--- src/rtl/loop_seq_pkg.sv ---
// Shared state encoding and default sizing for the loop_index_sequencer slice.
package loop_seq_pkg;

    typedef enum logic [1:0] {
        IDLE = 2'd0,
        RUN  = 2'd1,
        FIN  = 2'd2
    } loop_seq_state_e;

    localparam int LOOP_SEQ_IDX_W = 4;
    localparam int LOOP_SEQ_LIMIT = 10;

endpackage

--- src/rtl/loop_seq_rr_arb.sv ---
// Combinational round-robin pick: first asserted request after the pointer, wrapping.
module loop_seq_rr_arb
    import loop_seq_pkg::*;
#(
    parameter int NREQ  = 2,
    parameter int PTR_W = $clog2(NREQ)
) (
    input  logic [NREQ-1:0]  req,
    input  logic [PTR_W-1:0] ptr,
    output logic [NREQ-1:0]  gnt_oh,
    output logic [PTR_W-1:0] gnt_idx,
    output logic             gnt_vld
);

    always_comb begin
        int              cand;
        logic [PTR_W-1:0] sel;
        gnt_oh  = '0;
        gnt_idx = '0;
        gnt_vld = 1'b0;
        cand    = 0;
        sel     = '0;
        // The pointer itself is visited last, so the previous winner has lowest priority.
        for (int k = 1; k <= NREQ; k++) begin
            cand = (int'(ptr) + k) % NREQ;
            sel  = PTR_W'(cand);
            if (!gnt_vld && req[sel]) begin
                gnt_vld     = 1'b1;
                gnt_idx     = sel;
                gnt_oh[sel] = 1'b1;
            end
        end
    end

endmodule

--- src/rtl/loop_index_sequencer.sv ---
// Shared loop-index engine: arbitrates requesters, then steps the index one per clock to LIMIT.
// Optional LOOP_SEQ_ITER_COUNT_EN adds an iter_count output counting RUN cycles.
module loop_index_sequencer
    import loop_seq_pkg::*;
#(
    parameter int IDX_W = LOOP_SEQ_IDX_W,
    parameter int LIMIT = LOOP_SEQ_LIMIT,
    parameter int NREQ  = 2
) (
    input  logic                       clk,
    input  logic                       rst,
    input  logic [NREQ-1:0]            req,
    input  logic [NREQ-1:0][IDX_W-1:0] start_index,
    output logic [NREQ-1:0]            gnt,
    output logic [IDX_W-1:0]           index,
    output logic                       loop_active,
    output logic                       done,
    output logic                       done_ok,
    output logic                       busy
`ifdef LOOP_SEQ_ITER_COUNT_EN
    ,
    output logic [IDX_W-1:0]           iter_count
`endif
);

    localparam int               PTR_W   = $clog2(NREQ);
    localparam logic [IDX_W-1:0] LIMIT_V = IDX_W'(LIMIT);
    localparam logic [IDX_W-1:0] LAST_V  = IDX_W'(LIMIT - 1);

    loop_seq_state_e  state;
    logic [PTR_W-1:0] rr_ptr;
    logic [NREQ-1:0]  arb_oh;
    logic [PTR_W-1:0] arb_idx;
    logic             arb_vld;
    logic [IDX_W-1:0] start_sel;
    logic [IDX_W-1:0] index_inc;
    logic             owner_req;

    loop_seq_rr_arb #(
        .NREQ  (NREQ),
        .PTR_W (PTR_W)
    ) u_arb (
        .req     (req),
        .ptr     (rr_ptr),
        .gnt_oh  (arb_oh),
        .gnt_idx (arb_idx),
        .gnt_vld (arb_vld)
    );

    assign start_sel = start_index[arb_idx];
    assign index_inc = index + 1'b1;
    // The pointer always names the current owner once a grant is made.
    assign owner_req = req[rr_ptr];

    always_ff @(posedge clk) begin
        if (rst) begin
            state       <= IDLE;
            rr_ptr      <= PTR_W'(NREQ - 1);
            gnt         <= '0;
            index       <= '0;
            loop_active <= 1'b0;
            done        <= 1'b0;
            done_ok     <= 1'b0;
            busy        <= 1'b0;
        end else begin
            done    <= 1'b0;
            done_ok <= 1'b0;
            case (state)
                IDLE: begin
                    if (arb_vld) begin
                        gnt    <= arb_oh;
                        rr_ptr <= arb_idx;
                        index  <= start_sel;
                        busy   <= 1'b1;
                        if (start_sel < LIMIT_V) begin
                            state       <= RUN;
                            loop_active <= 1'b1;
                        end else begin
                            state   <= FIN;
                            done    <= 1'b1;
                            done_ok <= (start_sel == LIMIT_V);
                        end
                    end
                end
                RUN: begin
                    // A dropped owner request wins over the final step: no done for aborts.
                    if (!owner_req) begin
                        state       <= IDLE;
                        gnt         <= '0;
                        loop_active <= 1'b0;
                        busy        <= 1'b0;
                    end else begin
                        index <= index_inc;
                        if (index == LAST_V) begin
                            state       <= FIN;
                            loop_active <= 1'b0;
                            done        <= 1'b1;
                            done_ok     <= (index_inc == LIMIT_V);
                        end
                    end
                end
                FIN: begin
                    state <= IDLE;
                    gnt   <= '0;
                    busy  <= 1'b0;
                end
                default: begin
                    state       <= IDLE;
                    gnt         <= '0;
                    loop_active <= 1'b0;
                    busy        <= 1'b0;
                end
            endcase
        end
    end

`ifdef LOOP_SEQ_ITER_COUNT_EN
    always_ff @(posedge clk) begin
        if (rst) begin
            iter_count <= '0;
        end else if (state == IDLE && arb_vld) begin
            iter_count <= '0;
        end else if (state == RUN && owner_req) begin
            iter_count <= iter_count + 1'b1;
        end
    end
`endif

endmodule

--- config.mk ---
export PLATFORM = asap7
export DESIGN_NAME = loop_index_sequencer
export DESIGN_NICKNAME = d
export VERILOG_FILES = /design/src/rtl/loop_seq_pkg.sv /design/src/rtl/loop_seq_rr_arb.sv /design/src/rtl/loop_index_sequencer.sv
export SDC_FILE = /design/constraint.sdc
export NUM_CORES = 1
export LEC_CHECK = 0
export ABC_CLOCK_PERIOD_IN_PS = 408
export BUFFER_PORTS_ARGS = -buffer_cell BUFx2_ASAP7_75t_R
export CAP_MARGIN = 20
export CORE_UTILIZATION = 55
export CORNER = BC
export DETAILED_ROUTE_END_ITERATION = 8
export GPL_TIMING_DRIVEN = 0
export HOLD_SLACK_MARGIN = 8.0
export PLACE_DENSITY_LB_ADDON = 0.15
export SYNTH_ARGS = -nofsm -noshare
export SYNTH_HDL_FRONTEND = slang
export SYNTH_SLANG_ARGS = --single-unit
--- constraint.sdc ---
# times in ps, capacitances in fF
create_clock -name clk -period 408 [get_ports clk]
set_input_delay 40.8 -clock clk [delete_from_list [all_inputs] [get_ports clk]]
set_output_delay 40.8 -clock clk [all_outputs]
set_load 0.5 [all_outputs]
--- asap7_excerpts/config.mk ---
# From asap7/config.mk (excerpt)
# A value set with ?= is a default, which the design's own settings replace.
export DONT_USE_CELLS          = *x1p*_ASAP7* *xp*_ASAP7*
export DONT_USE_CELLS          += SDF* ICG*
export MIN_ROUTING_LAYER       ?= M2
export MIN_CLK_ROUTING_LAYER   ?= M4
export MAX_ROUTING_LAYER       ?= M7
--- asap7_excerpts/tech.lef ---
# From asap7/lef/asap7_tech_1x_201209.lef (excerpt)
LAYER M1
  TYPE ROUTING ;
  DIRECTION VERTICAL ;
  PITCH 0.036 ;
  WIDTH 0.018 ;
END M1
LAYER M2
  TYPE ROUTING ;
  DIRECTION HORIZONTAL ;
  WIDTH 0.018 ;
  PITCH 0.045 0.036 ;
END M2
LAYER M3
  TYPE ROUTING ;
  DIRECTION VERTICAL ;
  PITCH 0.036 ;
  WIDTH 0.018 ;
END M3
LAYER M4
  TYPE ROUTING ;
  DIRECTION HORIZONTAL ;
  PITCH 0.048 ;
  WIDTH 0.024 ;
END M4
LAYER M5
  TYPE ROUTING ;
  DIRECTION VERTICAL ;
  PITCH 0.048 ;
  WIDTH 0.024 ;
END M5
LAYER M6
  TYPE ROUTING ;
  DIRECTION HORIZONTAL ;
  PITCH 0.064 ;
  WIDTH 0.032 ;
END M6
LAYER M7
  TYPE ROUTING ;
  DIRECTION VERTICAL ;
  PITCH 0.064 ;
  WIDTH 0.032 ;
  TYPE ROUTING ;
  DIRECTION VERTICAL ;
END M7
# From asap7/lef/asap7sc7p5t_28_R_1x_220121a.lef (excerpt)
SITE asap7sc7p5t
  CLASS CORE ;
  SIZE 0.054 BY 0.270 ;
END asap7sc7p5t
--- asap7_excerpts/setRC.tcl ---
# From asap7/setRC.tcl (excerpt)
# Resistance in kohm and capacitance in fF, per um of wire. Final timing uses extracted values instead.
set_layer_rc -layer M2 -resistance 4.62311E-02 -capacitance 1.84542E-01
set_layer_rc -layer M3 -resistance 3.63251E-02 -capacitance 1.53955E-01
set_layer_rc -layer M4 -resistance 2.03083E-02 -capacitance 1.89434E-01
set_layer_rc -layer M5 -resistance 1.93005E-02 -capacitance 1.71593E-01
set_layer_rc -layer M6 -resistance 1.18619E-02 -capacitance 1.76146E-01
set_layer_rc -layer M7 -resistance 1.25311E-02 -capacitance 1.47030E-01
set_wire_rc -signal -resistance 3.23151E-02 -capacitance 1.73323E-01
set_wire_rc -clock -resistance 5.13971E-02 -capacitance 1.44549E-01
--- asap7_excerpts/cells.lib ---
/* Excerpt of the cell library that the flow read, with its values unchanged. Cells: for some kinds
   of gate, the type with the most instances after synthesis of run 1. Some cells of the worst setup
   path after layout of run 1 are included. Some of that path's arcs have their delay table, with
   only the index points near the path's slews and loads. Units and nominal conditions, the same in
   each file, are given once. Other cells, attributes and tables are omitted. */
/* asap7/lib/NLDM/asap7sc7p5t_AO_RVT_FF_nldm_211120.lib.gz */
library (asap7sc7p5t_AO_RVT_FF_nldm_211120) {
  delay_model : table_lookup;
  capacitive_load_unit (1,ff);
  leakage_power_unit : "1pW";
  time_unit : "1ps";
  voltage_unit : "1V";
  nom_temperature : 0;
  nom_voltage : 0.77;
  operating_conditions (PVT_0P77V_0C) {
    process : 1;
    temperature : 0;
    voltage : 0.77;
  }
  cell (AO21x1_ASAP7_75t_R) {
    area : 0.08748;
    leakage_power () {
      value : 82.0151;
    }
    pin (Y) {
      direction : output;
      function : "(A1 * A2) + (B)";
    }
    pin (A1) {
      direction : input;
      capacitance : 0.620008;
      rise_capacitance : 0.620008;
      fall_capacitance : 0.611597;
    }
    pin (A2) {
      direction : input;
      capacitance : 0.634173;
      rise_capacitance : 0.634173;
      fall_capacitance : 0.634001;
    }
    pin (B) {
      direction : input;
      capacitance : 0.634463;
      rise_capacitance : 0.626818;
      fall_capacitance : 0.634463;
    }
  }
}
/* asap7/lib/NLDM/asap7sc7p5t_INVBUF_RVT_FF_nldm_220122.lib.gz */
library (asap7sc7p5t_INVBUF_RVT_FF_nldm_211120) {
  lu_table_template (delay_template_7x7_x1) {
    variable_1 : input_net_transition;
    variable_2 : total_output_net_capacitance;
  }
  cell (INVx1_ASAP7_75t_R) {
    area : 0.04374;
    leakage_power () {
      value : 32.6162;
    }
    pin (Y) {
      direction : output;
      function : "!A";
      timing () {
        related_pin : "A";
        timing_sense : negative_unate;
        timing_type : combinational;
        cell_rise (delay_template_7x7_x1) {
          index_1 ("20, 40, 80");
          index_2 ("2.88, 5.76");
          values ( \
            "16.0743, 23.6779", \
            "21.4407, 30.6086", \
            "28.861, 41.2033" \
          );
        }
      }
    }
    pin (A) {
      direction : input;
      capacitance : 0.683716;
      rise_capacitance : 0.683678;
      fall_capacitance : 0.683716;
    }
  }
}
/* asap7/lib/NLDM/asap7sc7p5t_OA_RVT_FF_nldm_211120.lib.gz */
library (asap7sc7p5t_OA_RVT_FF_nldm_211120) {
  lu_table_template (delay_template_7x7_x1) {
    variable_1 : input_net_transition;
    variable_2 : total_output_net_capacitance;
  }
  cell (OA21x2_ASAP7_75t_R) {
    area : 0.10206;
    pin (Y) {
      direction : output;
      function : "(A1 * B) + (A2 * B)";
      timing () {
        related_pin : "A2";
        timing_sense : positive_unate;
        timing_type : combinational;
        cell_rise (delay_template_7x7_x1) {
          index_1 ("5, 10, 20, 40");
          index_2 ("1.44, 2.88");
          values ( \
            "15.2143, 17.7537", \
            "16.5926, 19.1316", \
            "19.3188, 21.8512", \
            "23.0486, 25.6471" \
          );
        }
      }
    }
    pin (A1) {
      direction : input;
      capacitance : 0.618357;
      rise_capacitance : 0.61012;
      fall_capacitance : 0.618357;
    }
    pin (A2) {
      direction : input;
      capacitance : 0.64849;
      rise_capacitance : 0.64849;
      fall_capacitance : 0.648421;
    }
    pin (B) {
      direction : input;
      capacitance : 0.636321;
      rise_capacitance : 0.636321;
      fall_capacitance : 0.629252;
    }
  }
}
/* asap7/lib/NLDM/asap7sc7p5t_SIMPLE_RVT_FF_nldm_211120.lib.gz */
library (asap7sc7p5t_SIMPLE_RVT_FF_nldm_250407) {
  lu_table_template (delay_template_7x7) {
    variable_1 : input_net_transition;
    variable_2 : total_output_net_capacitance;
  }
  cell (AND2x2_ASAP7_75t_R) {
    area : 0.08748;
    pin (Y) {
      direction : output;
      function : "(A * B)";
      timing () {
        related_pin : "A";
        timing_sense : positive_unate;
        timing_type : combinational;
        cell_rise (delay_template_7x7) {
          index_1 ("40, 80, 160");
          index_2 ("2.88, 5.76");
          values ( \
            "22.4671, 26.8813", \
            "25.939, 30.4172", \
            "30.0272, 34.6335" \
          );
        }
      }
    }
    pin (A) {
      direction : input;
      capacitance : 0.565527;
      rise_capacitance : 0.565527;
      fall_capacitance : 0.554236;
    }
    pin (B) {
      direction : input;
      capacitance : 0.577011;
      rise_capacitance : 0.576139;
      fall_capacitance : 0.577011;
    }
  }
  cell (AND3x1_ASAP7_75t_R) {
    area : 0.08748;
    pin (Y) {
      direction : output;
      function : "(A * B * C)";
      timing () {
        related_pin : "B";
        timing_sense : positive_unate;
        timing_type : combinational;
        cell_rise (delay_template_7x7) {
          index_1 ("10, 20");
          index_2 ("0.72, 1.44");
          values ( \
            "17.7186, 20.3156", \
            "19.5793, 22.1907" \
          );
        }
      }
    }
    pin (A) {
      direction : input;
      capacitance : 0.653322;
      rise_capacitance : 0.652422;
      fall_capacitance : 0.653322;
    }
    pin (B) {
      direction : input;
      capacitance : 0.612447;
      rise_capacitance : 0.612447;
      fall_capacitance : 0.601276;
    }
    pin (C) {
      direction : input;
      capacitance : 0.645417;
      rise_capacitance : 0.645417;
      fall_capacitance : 0.633478;
    }
  }
}
/* asap7/lib/NLDM/asap7sc7p5t_SEQ_RVT_FF_nldm_220123.lib */
library (asap7sc7p5t_SEQ_RVT_FF_nldm_220123) {
  lu_table_template (delay_template_7x7) {
    variable_1 : input_net_transition;
    variable_2 : total_output_net_capacitance;
  }
  cell (DFFHQNx1_ASAP7_75t_R) {
    area : 0.2916;
    leakage_power () {
      value : 150.698;
    }
    pin (QN) {
      direction : output;
      function : "IQN";
      timing () {
        related_pin : "CLK";
        timing_sense : non_unate;
        timing_type : rising_edge;
        cell_fall (delay_template_7x7) {
          index_1 ("10, 20");
          index_2 ("2.88, 5.76, 11.52");
          values ( \
            "43.095, 51.954, 66.7169", \
            "45.8049, 54.6668, 69.46" \
          );
        }
      }
    }
    pin (CLK) {
      direction : input;
      capacitance : 0.52201;
      rise_capacitance : 0.517449;
      fall_capacitance : 0.52201;
    }
    pin (D) {
      direction : input;
      capacitance : 0.62135;
      rise_capacitance : 0.62135;
      fall_capacitance : 0.619256;
    }
    ff (IQN,IQNN) {
      clocked_on : "CLK";
      next_state : "!D";
    }
  }
}
Cells and area after synthesis of run 1, for the excerpt's cell types
- instances and area (cell ; number ; area (um^2)):
    INVx1 ; 15 ; 0.656
    DFFHQNx1 ; 13 ; 3.791
    AO21x1 ; 12 ; 1.050
    OA21x2 ; 11 ; 1.123
    AND3x1 ; 11 ; 0.962
    AND2x2 ; 6 ; 0.525
    other types (19) ; 41 ; 4.447
    total ; 109 ; 12.553

Cell delays on the worst setup path of the routed design of run 1
Loads are pin plus wire capacitance. Wire resistance can move a delay away from a plain table lookup.
- path kind: register to register
- launch clock arrival: 30.7 ps
- arc by arc (cell ; pins ; transitions ; input wire delay (ps) ; input slew (ps) ; load (fF) ; cell delay (ps) ; output arrival (ps)):
    DFFHQNx1 ; CLK->QN ; rise->fall ; 0.0 ; 17.3 ; 4.78 ; 50.4 ; 81.1
    INVx1 ; A->Y ; fall->rise ; 1.0 ; 36.2 ; 5.72 ; 28.9 ; 110.9
    AND2x2 ; A->Y ; rise->rise ; 0.7 ; 41.2 ; 4.91 ; 25.5 ; 137.2
    AND3x1 ; B->Y ; rise->rise ; 0.2 ; 19.8 ; 1.44 ; 22.1 ; 159.4
    OA21x2 ; A2->Y ; rise->rise ; 0.1 ; 13.4 ; 0.86 ; 16.5 ; 176.0
    OA21x2 ; A2->Y ; rise->rise ; 0.1 ; 7.3 ; 0.70 ; 14.5 ; 190.6
- arrival time: 190.7 ps
- data required time: 433.3 ps
- slack: 242.6 ps

==> results_dict.tcl, run 1 <==
set metrics [dict create \
    tightest_slew_ps 45.39 \
    overflow 0 \
    synthXorXnorAreaFrac_pct 0 \
    postCtsHoldBufs 0 \
    final_max_slew_viol_count 0 \
    die_x_um 6.777 \
    synth_flop_cell "DFFHQNx1" \
    grt_pass1_wl_um 413 \
    synth_comb_area_leader "compound AO/OA/AOI/OAI gates" \
    async_flop_share_pct 0 \
    cts_made_buffers 3 \
    fin_nets 146 \
    leakage_nw 9.189 \
    ant_nets 0 \
    fin_skew_ps 1.764 \
    reg2reg_slack_ps 243 \
    initial_core_util_pct 58.21 \
    grt_usage_pct 7.391 \
    clk_latency_ps 31 \
    final_cell_area_um2 15.29 \
    core_um2 21.56 \
    status "finished, final reports clean" \
    final_hold_viol_count 0 \
    synth.distinct_cells 25 \
    synth_cells 109 \
    syn-cell-area_um2 12.55 \
    path_max_fanout 7 \
    mostFrequentLayoutCell "BUFx2" \
    synth_nets 121 \
    yosysSeqAreaShare_pct 30.20 \
    slew_headroom_pct 85.81 \
    synth_compound_area_share_pct 36.12 \
    fmax_mhz 6046 \
    num_antenna_cells 0 \
    wirelength_um 248 \
    cts_max_path_buffers 2 \
    yosys.area.top_type "DFFHQNx1" \
    worst_setup_path_start_kind "flip-flop" \
    gp_congestion 0.4856 \
    grt_max_degree 11 \
    ys_seq_elements 13 \
    cts_tree "built" \
    dr_total_vias 1066 \
    route.detailed.drc 0 \
    dieHeight_um 6.777 \
    drive_above_1_share_pct 44.36 \
    min_from "rst" \
    rows 17 \
    setup_tns_ps 0 \
    power.density_mw_per_mm2 9580 \
    synthAdderAreaFrac_pct 0 \
    grt_pass1_vias 1041 \
    syn_avg_cell_area_um2 0.1152 \
    yosys.area.top_type_share_pct 30.20 \
    ir_drop_mv 3.561 \
    fin_crit_sh_pct 40.54 \
    regToRegStartpoint "state[0]" \
    period_needed_ps 165.4 \
    cts-root-buf "BUFx2" \
    cts_resized 0 \
    area_growth_pct 21.84 \
    synthTopCellsByArea "DFFHQNx1, OA21x2, AO21x1, AND3x1, OA211x2" \
    mostFrequentLayoutCells "BUFx2, INVx1, DFFHQNx1" \
    io_pins 22 \
    placed_cell_area_um2 15.00 \
    portBuffers 20 \
    dr.pass1.iters 4 \
    hold_path.class "primary input to flip-flop" \
    fillCellCount 129 \
    vias_per_cell 6.383 \
    finalSetupViolations 0 \
    crit_type "flip-flop to flip-flop" \
    arrival_ps 191 \
    hpwl_um 201.9 \
    end_kind "flip-flop" \
    drv_cap 0 \
    postCtsSetupBuffers 0 \
    cp-startpoint "state[0]" \
    rsz0062_at_grt "false" \
    clock-sinks 13 \
    htree_levels 1 \
    synthSimpleGateAreaFrac_pct 23.69 \
    worstPathRequired_ps 433 \
    detail_route.wl_per_cell_um 1.485 \
    synth-warning-count 1 \
    drtIter0Drc 17 \
    cts.clk_slew.worst_paths_ps 17 \
    die_area_um2 45.93 \
]
==> routing by layer <==
layer	routed length [um]	vias to the layer above	global-route usage, %	share of wire, %
M7	0	-	0	0
M6	0	0	0	0
M5	12	0	3.547	4.8
M4	32	14	3.465	13
M3	113	70	13.55	46
M2	89	548	15.83	36
M1	-	434	-	-
==> worst max-delay path, stage by stage (launching register included) <==
cell	delay (ps)
DFFHQNx1	50
INVx1	29
AND2x2	26
AND3x1	22
OA21x2	16
OA21x2	15
==> cell usage after synthesis (3+ instances only) <==
| cell type | instances |
|---|---|
| OA211x2 | 6 |
| AOI21x1 | 3 |
| OA21x2 | 11 |
| AND3x1 | 11 |
| AO21x2 | 3 |
| NOR2x1 | 5 |
| AO21x1 | 12 |
| DFFHQNx1 | 13 |
| AND2x2 | 6 |
| AO32x1 | 5 |
| INVx1 | 15 |
==> final timing paths <==
path | to | depth (start not counted)
setup / recovery | loop_active | 5
hold reg to reg | index[2] | 2
hold / removal | index[2] | 2
setup reg to reg | loop_active | 5
==> registers in the layout (all words and copies together), names as in the netlist <==
name and count:
index 4, gnt 2, state 2, busy 1, done 1, done_ok 1, loop_active 1, rr_ptr 1
==> cell type report <==
cell class | instances | area (um2) | share of cell area (%)
timing repair buffer | 20 | 1.458 | 9.533
inverter | 17 | 0.8165 | 5.338
buffer | 4 | 0.4374 | 2.860
sequential | 13 | 3.791 | 24.79
tap | 34 | 0.9914 | 6.482
clock buffer | 4 | 0.2916 | 1.907
multi-input combinational | 75 | 7.509 | 49.09
==> cell families after synthesis <==
family,count (synthesis)
buf+inv,21
flops,13
simple gates,32
compound gates,43
==> metrics by stage <==
| step | total power, W | cells | setup slack (ps) | hold WS (ps) | util [%] |
|---|---|---|---|---|---|
| after floorplan | 0.0001074 | 109 | 250.8 | 36.06 | - |
| after global placement | 0.0001184 | 163 | 232.2 | 50.96 | 69.57 |
| after detailed placement | 0.0001193 | 163 | 231.5 | 51.17 | 69.57 |
| after CTS | 0.0001471 | 167 | 244.4 | 16.78 | 70.93 |
| after global routing | 0.0001512 | 167 | 237.3 | 16.32 | 70.93 |
| final | 0.0001465 | 167 | 242.6 | 16.84 | 70.93 |
==> report_power, final <==
group	leakage (nW)	switching (W)	internal [W]
clock	0.174	0.0000157	0.0000130
sequential	2.08	0.00000480	0.0000566
combinational	6.94	0.0000266	0.0000298
total	9.19	0.0000471	0.0000994
(Power assumes the default switching activity.)
==> inputs of run 2 (changes only) <==
--- a/config.mk
+++ b/config.mk
@@ -5,10 +5,10 @@
 export SDC_FILE = /design/constraint.sdc
 export NUM_CORES = 1
 export LEC_CHECK = 0
-export ABC_CLOCK_PERIOD_IN_PS = 408
+export ABC_CLOCK_PERIOD_IN_PS = 135
 export BUFFER_PORTS_ARGS = -buffer_cell BUFx2_ASAP7_75t_R
 export CAP_MARGIN = 20
-export CORE_UTILIZATION = 55
+export CORE_UTILIZATION = 48
 export CORNER = BC
 export DETAILED_ROUTE_END_ITERATION = 8
 export GPL_TIMING_DRIVEN = 0
==> constraint.sdc (replaced) <==
# times in ps, capacitances in fF
create_clock -name clk -period 135 [get_ports clk]
set_input_delay 13.5 -clock clk [delete_from_list [all_inputs] [get_ports clk]]
set_output_delay 13.5 -clock clk [all_outputs]
set_load 0.5 [all_outputs]
==> run 2 against run 1 <==
Net effect:
- the flow now finishes with violations (setup timing)
- non-clock buffer count is 5 higher
- highest routed layer unchanged
- count of clock-buffer cells in the layout stayed put
- global-route usage decreased by 0.92 points
- largest power group unchanged
- via count unchanged
- core utilization decreased by 6.8 points
- final area up 3.4%
- clock power increased to 3.0 times the previous value
- sequential cell count stayed put
- combinational power grew to 3.2 times the previous value
- cell count rose by 4.2%
- critical path type unchanged
==> results_dict.tcl, run 2 (synthesized netlist as in run 1, its figures left out) <==
set metrics [dict create \
    cp-startpoint "rr_ptr" \
    hold_path.class "primary input to flip-flop" \
    grt_pass1_vias 1051 \
    htree_levels 1 \
    crit_slowest_cell "DFFHQNx1" \
    area_growth_pct 26.02 \
    rsz0062_at_grt "true" \
    grt_pass1_wl_um 426 \
    dr_total_vias 1066 \
    fin_crit_sh_pct 117.0 \
    power_w 0.0004528 \
    num_antenna_cells 0 \
    ir_drop_mv 11.82 \
    min_from "rst" \
    cts_made_buffers 3 \
    initial_core_util_pct 50.89 \
    dp_slack_ps -28.64 \
    largest_reg_flops 4 \
    fillCellCount 145 \
    placed_cell_area_um2 15.08 \
    leakage_nw 9.583 \
    final_hold_viol_count 0 \
    reg_top3 "index (4), gnt (2), state (2)" \
    route.m3.wl_um 118 \
    worst-path-buf-inv 2 \
    dr.pass1.iters 3 \
    holdWs_ps 12.62 \
    worst_setup_path_start_kind "flip-flop" \
    die_x_um 7.113 \
    mostFrequentLayoutCells "BUFx2, INVx1, AO21x1, DFFHQNx1" \
    crit_path_max_incr_delay_ps 45 \
    grt_max_degree 11 \
    end_kind "flip-flop" \
    detail_route.wl_per_cell_um 1.420 \
    drive_above_1_share_pct 47.83 \
    ant_nets 0 \
    path_max_fanout 8 \
    top_register "index" \
    rows 18 \
    worstPathRequired_ps 165 \
    regToRegStartpoint "rr_ptr" \
    grt_usage_pct 6.469 \
    arrival_ps 188 \
    power.density_mw_per_mm2 28620 \
    cts_max_path_buffers 2 \
    setup_tns_ps -189.3 \
    status "finished, violations left" \
    crit_type "flip-flop to flip-flop" \
    cts_tree "built" \
    fin_nets 151 \
    slew_headroom_pct 86.03 \
    wl_m4_um 21 \
    violations "setup timing" \
    cts.clk_slew.worst_paths_ps 18 \
    vias_per_cell 6.126 \
    clock-sinks 13 \
    portBuffers 20 \
    die_area_um2 50.59 \
    core_um2 24.67 \
    drtIter0Drc 43 \
    gp_congestion 0.4820 \
    fin_skew_ps 1.873 \
    setup_ws_ps -22.97 \
    fmax_mhz 6330 \
    overflow 0 \
    cp_top_family "compound AO/OA/AOI/OAI gates" \
    wl_m2_um 98 \
    drv_cap 0 \
    final_max_slew_viol_count 0 \
    final_cell_area_um2 15.82 \
    clk_latency_ps 31 \
    cp_common_cell "AO21x2" \
    mostFrequentLayoutCell "BUFx2" \
    route.detailed.drc 0 \
    hpwl_um 197 \
    wirelength_um 247 \
    critical_path.cell_chain "BUFx6f > INVx5 > AO21x2 > AO21x2 > AO22x1 > AO32x1" \
    io_pins 22 \
    finalSetupViolations 11 \
    cts-root-buf "BUFx2" \
    dieHeight_um 7.113 \
    period_needed_ps 158.0 \
    tightest_slew_ps 44.70 \
]
-- run 2: area by class of cell --
type,instances,area (um2),area share [%]
Multi-Input combinational cell,75,7.509,47.47
Sequential cell,13,3.805,24.06
Tap cell,36,1.050,6.636
Buffer,4,0.4520,2.857
Clock buffer,4,0.2916,1.843
Inverter,17,0.8456,5.346
Timing Repair Buffer,25,1.866,11.80
-- run 2: metrics by stage --
step	util, %	std cells
floorplan	-	109
global placement	61.11	165
detailed placement	61.11	165
CTS	63.24	172
global route	64.13	174
finish	64.13	174
-- run 2: tightest hold or removal path, cell delays in order --
cell      delay, ps
BUFx2            10
BUFx2            13
BUFx2            13
AOI211x1          6
-- run 2: layer usage --
layer	vias up	share of wire [%]	GRT usage [%]
M7	-	0	0
M6	0	0	0
M4	14	8.5	2.922
M3	48	48	13.02
M5	0	3.6	1.962
M2	560	40	13.53
M1	444	-	-
-- run 2: repair_timing --
item / CTS / global route
endpoints found under the hold margin: 2 / 0
setup buffers: 1 / 2
hold buffers: 2 / 0
pin swaps: 0 / 4
resized for setup: 0 / 3
setup endpoints to repair: 12 / 12
-- run 2: power breakdown --
part	switching (W)	leakage (nW)	internal (W)	total, W
Combinational	0.0000817	7.29	0.0000970	0.000179
Clock	0.0000480	0.174	0.0000394	0.0000874
Sequential	0.0000152	2.12	0.000171	0.000187
Total	0.000145	9.58	0.000308	0.000453
-- run 2: final timing paths --
path	cells after the start	slack (ps)	end
max reg2reg	6	-23	index[3]
max	6	-23	index[3]
min reg2reg	2	52	index[2]
min	4	13	index[2]
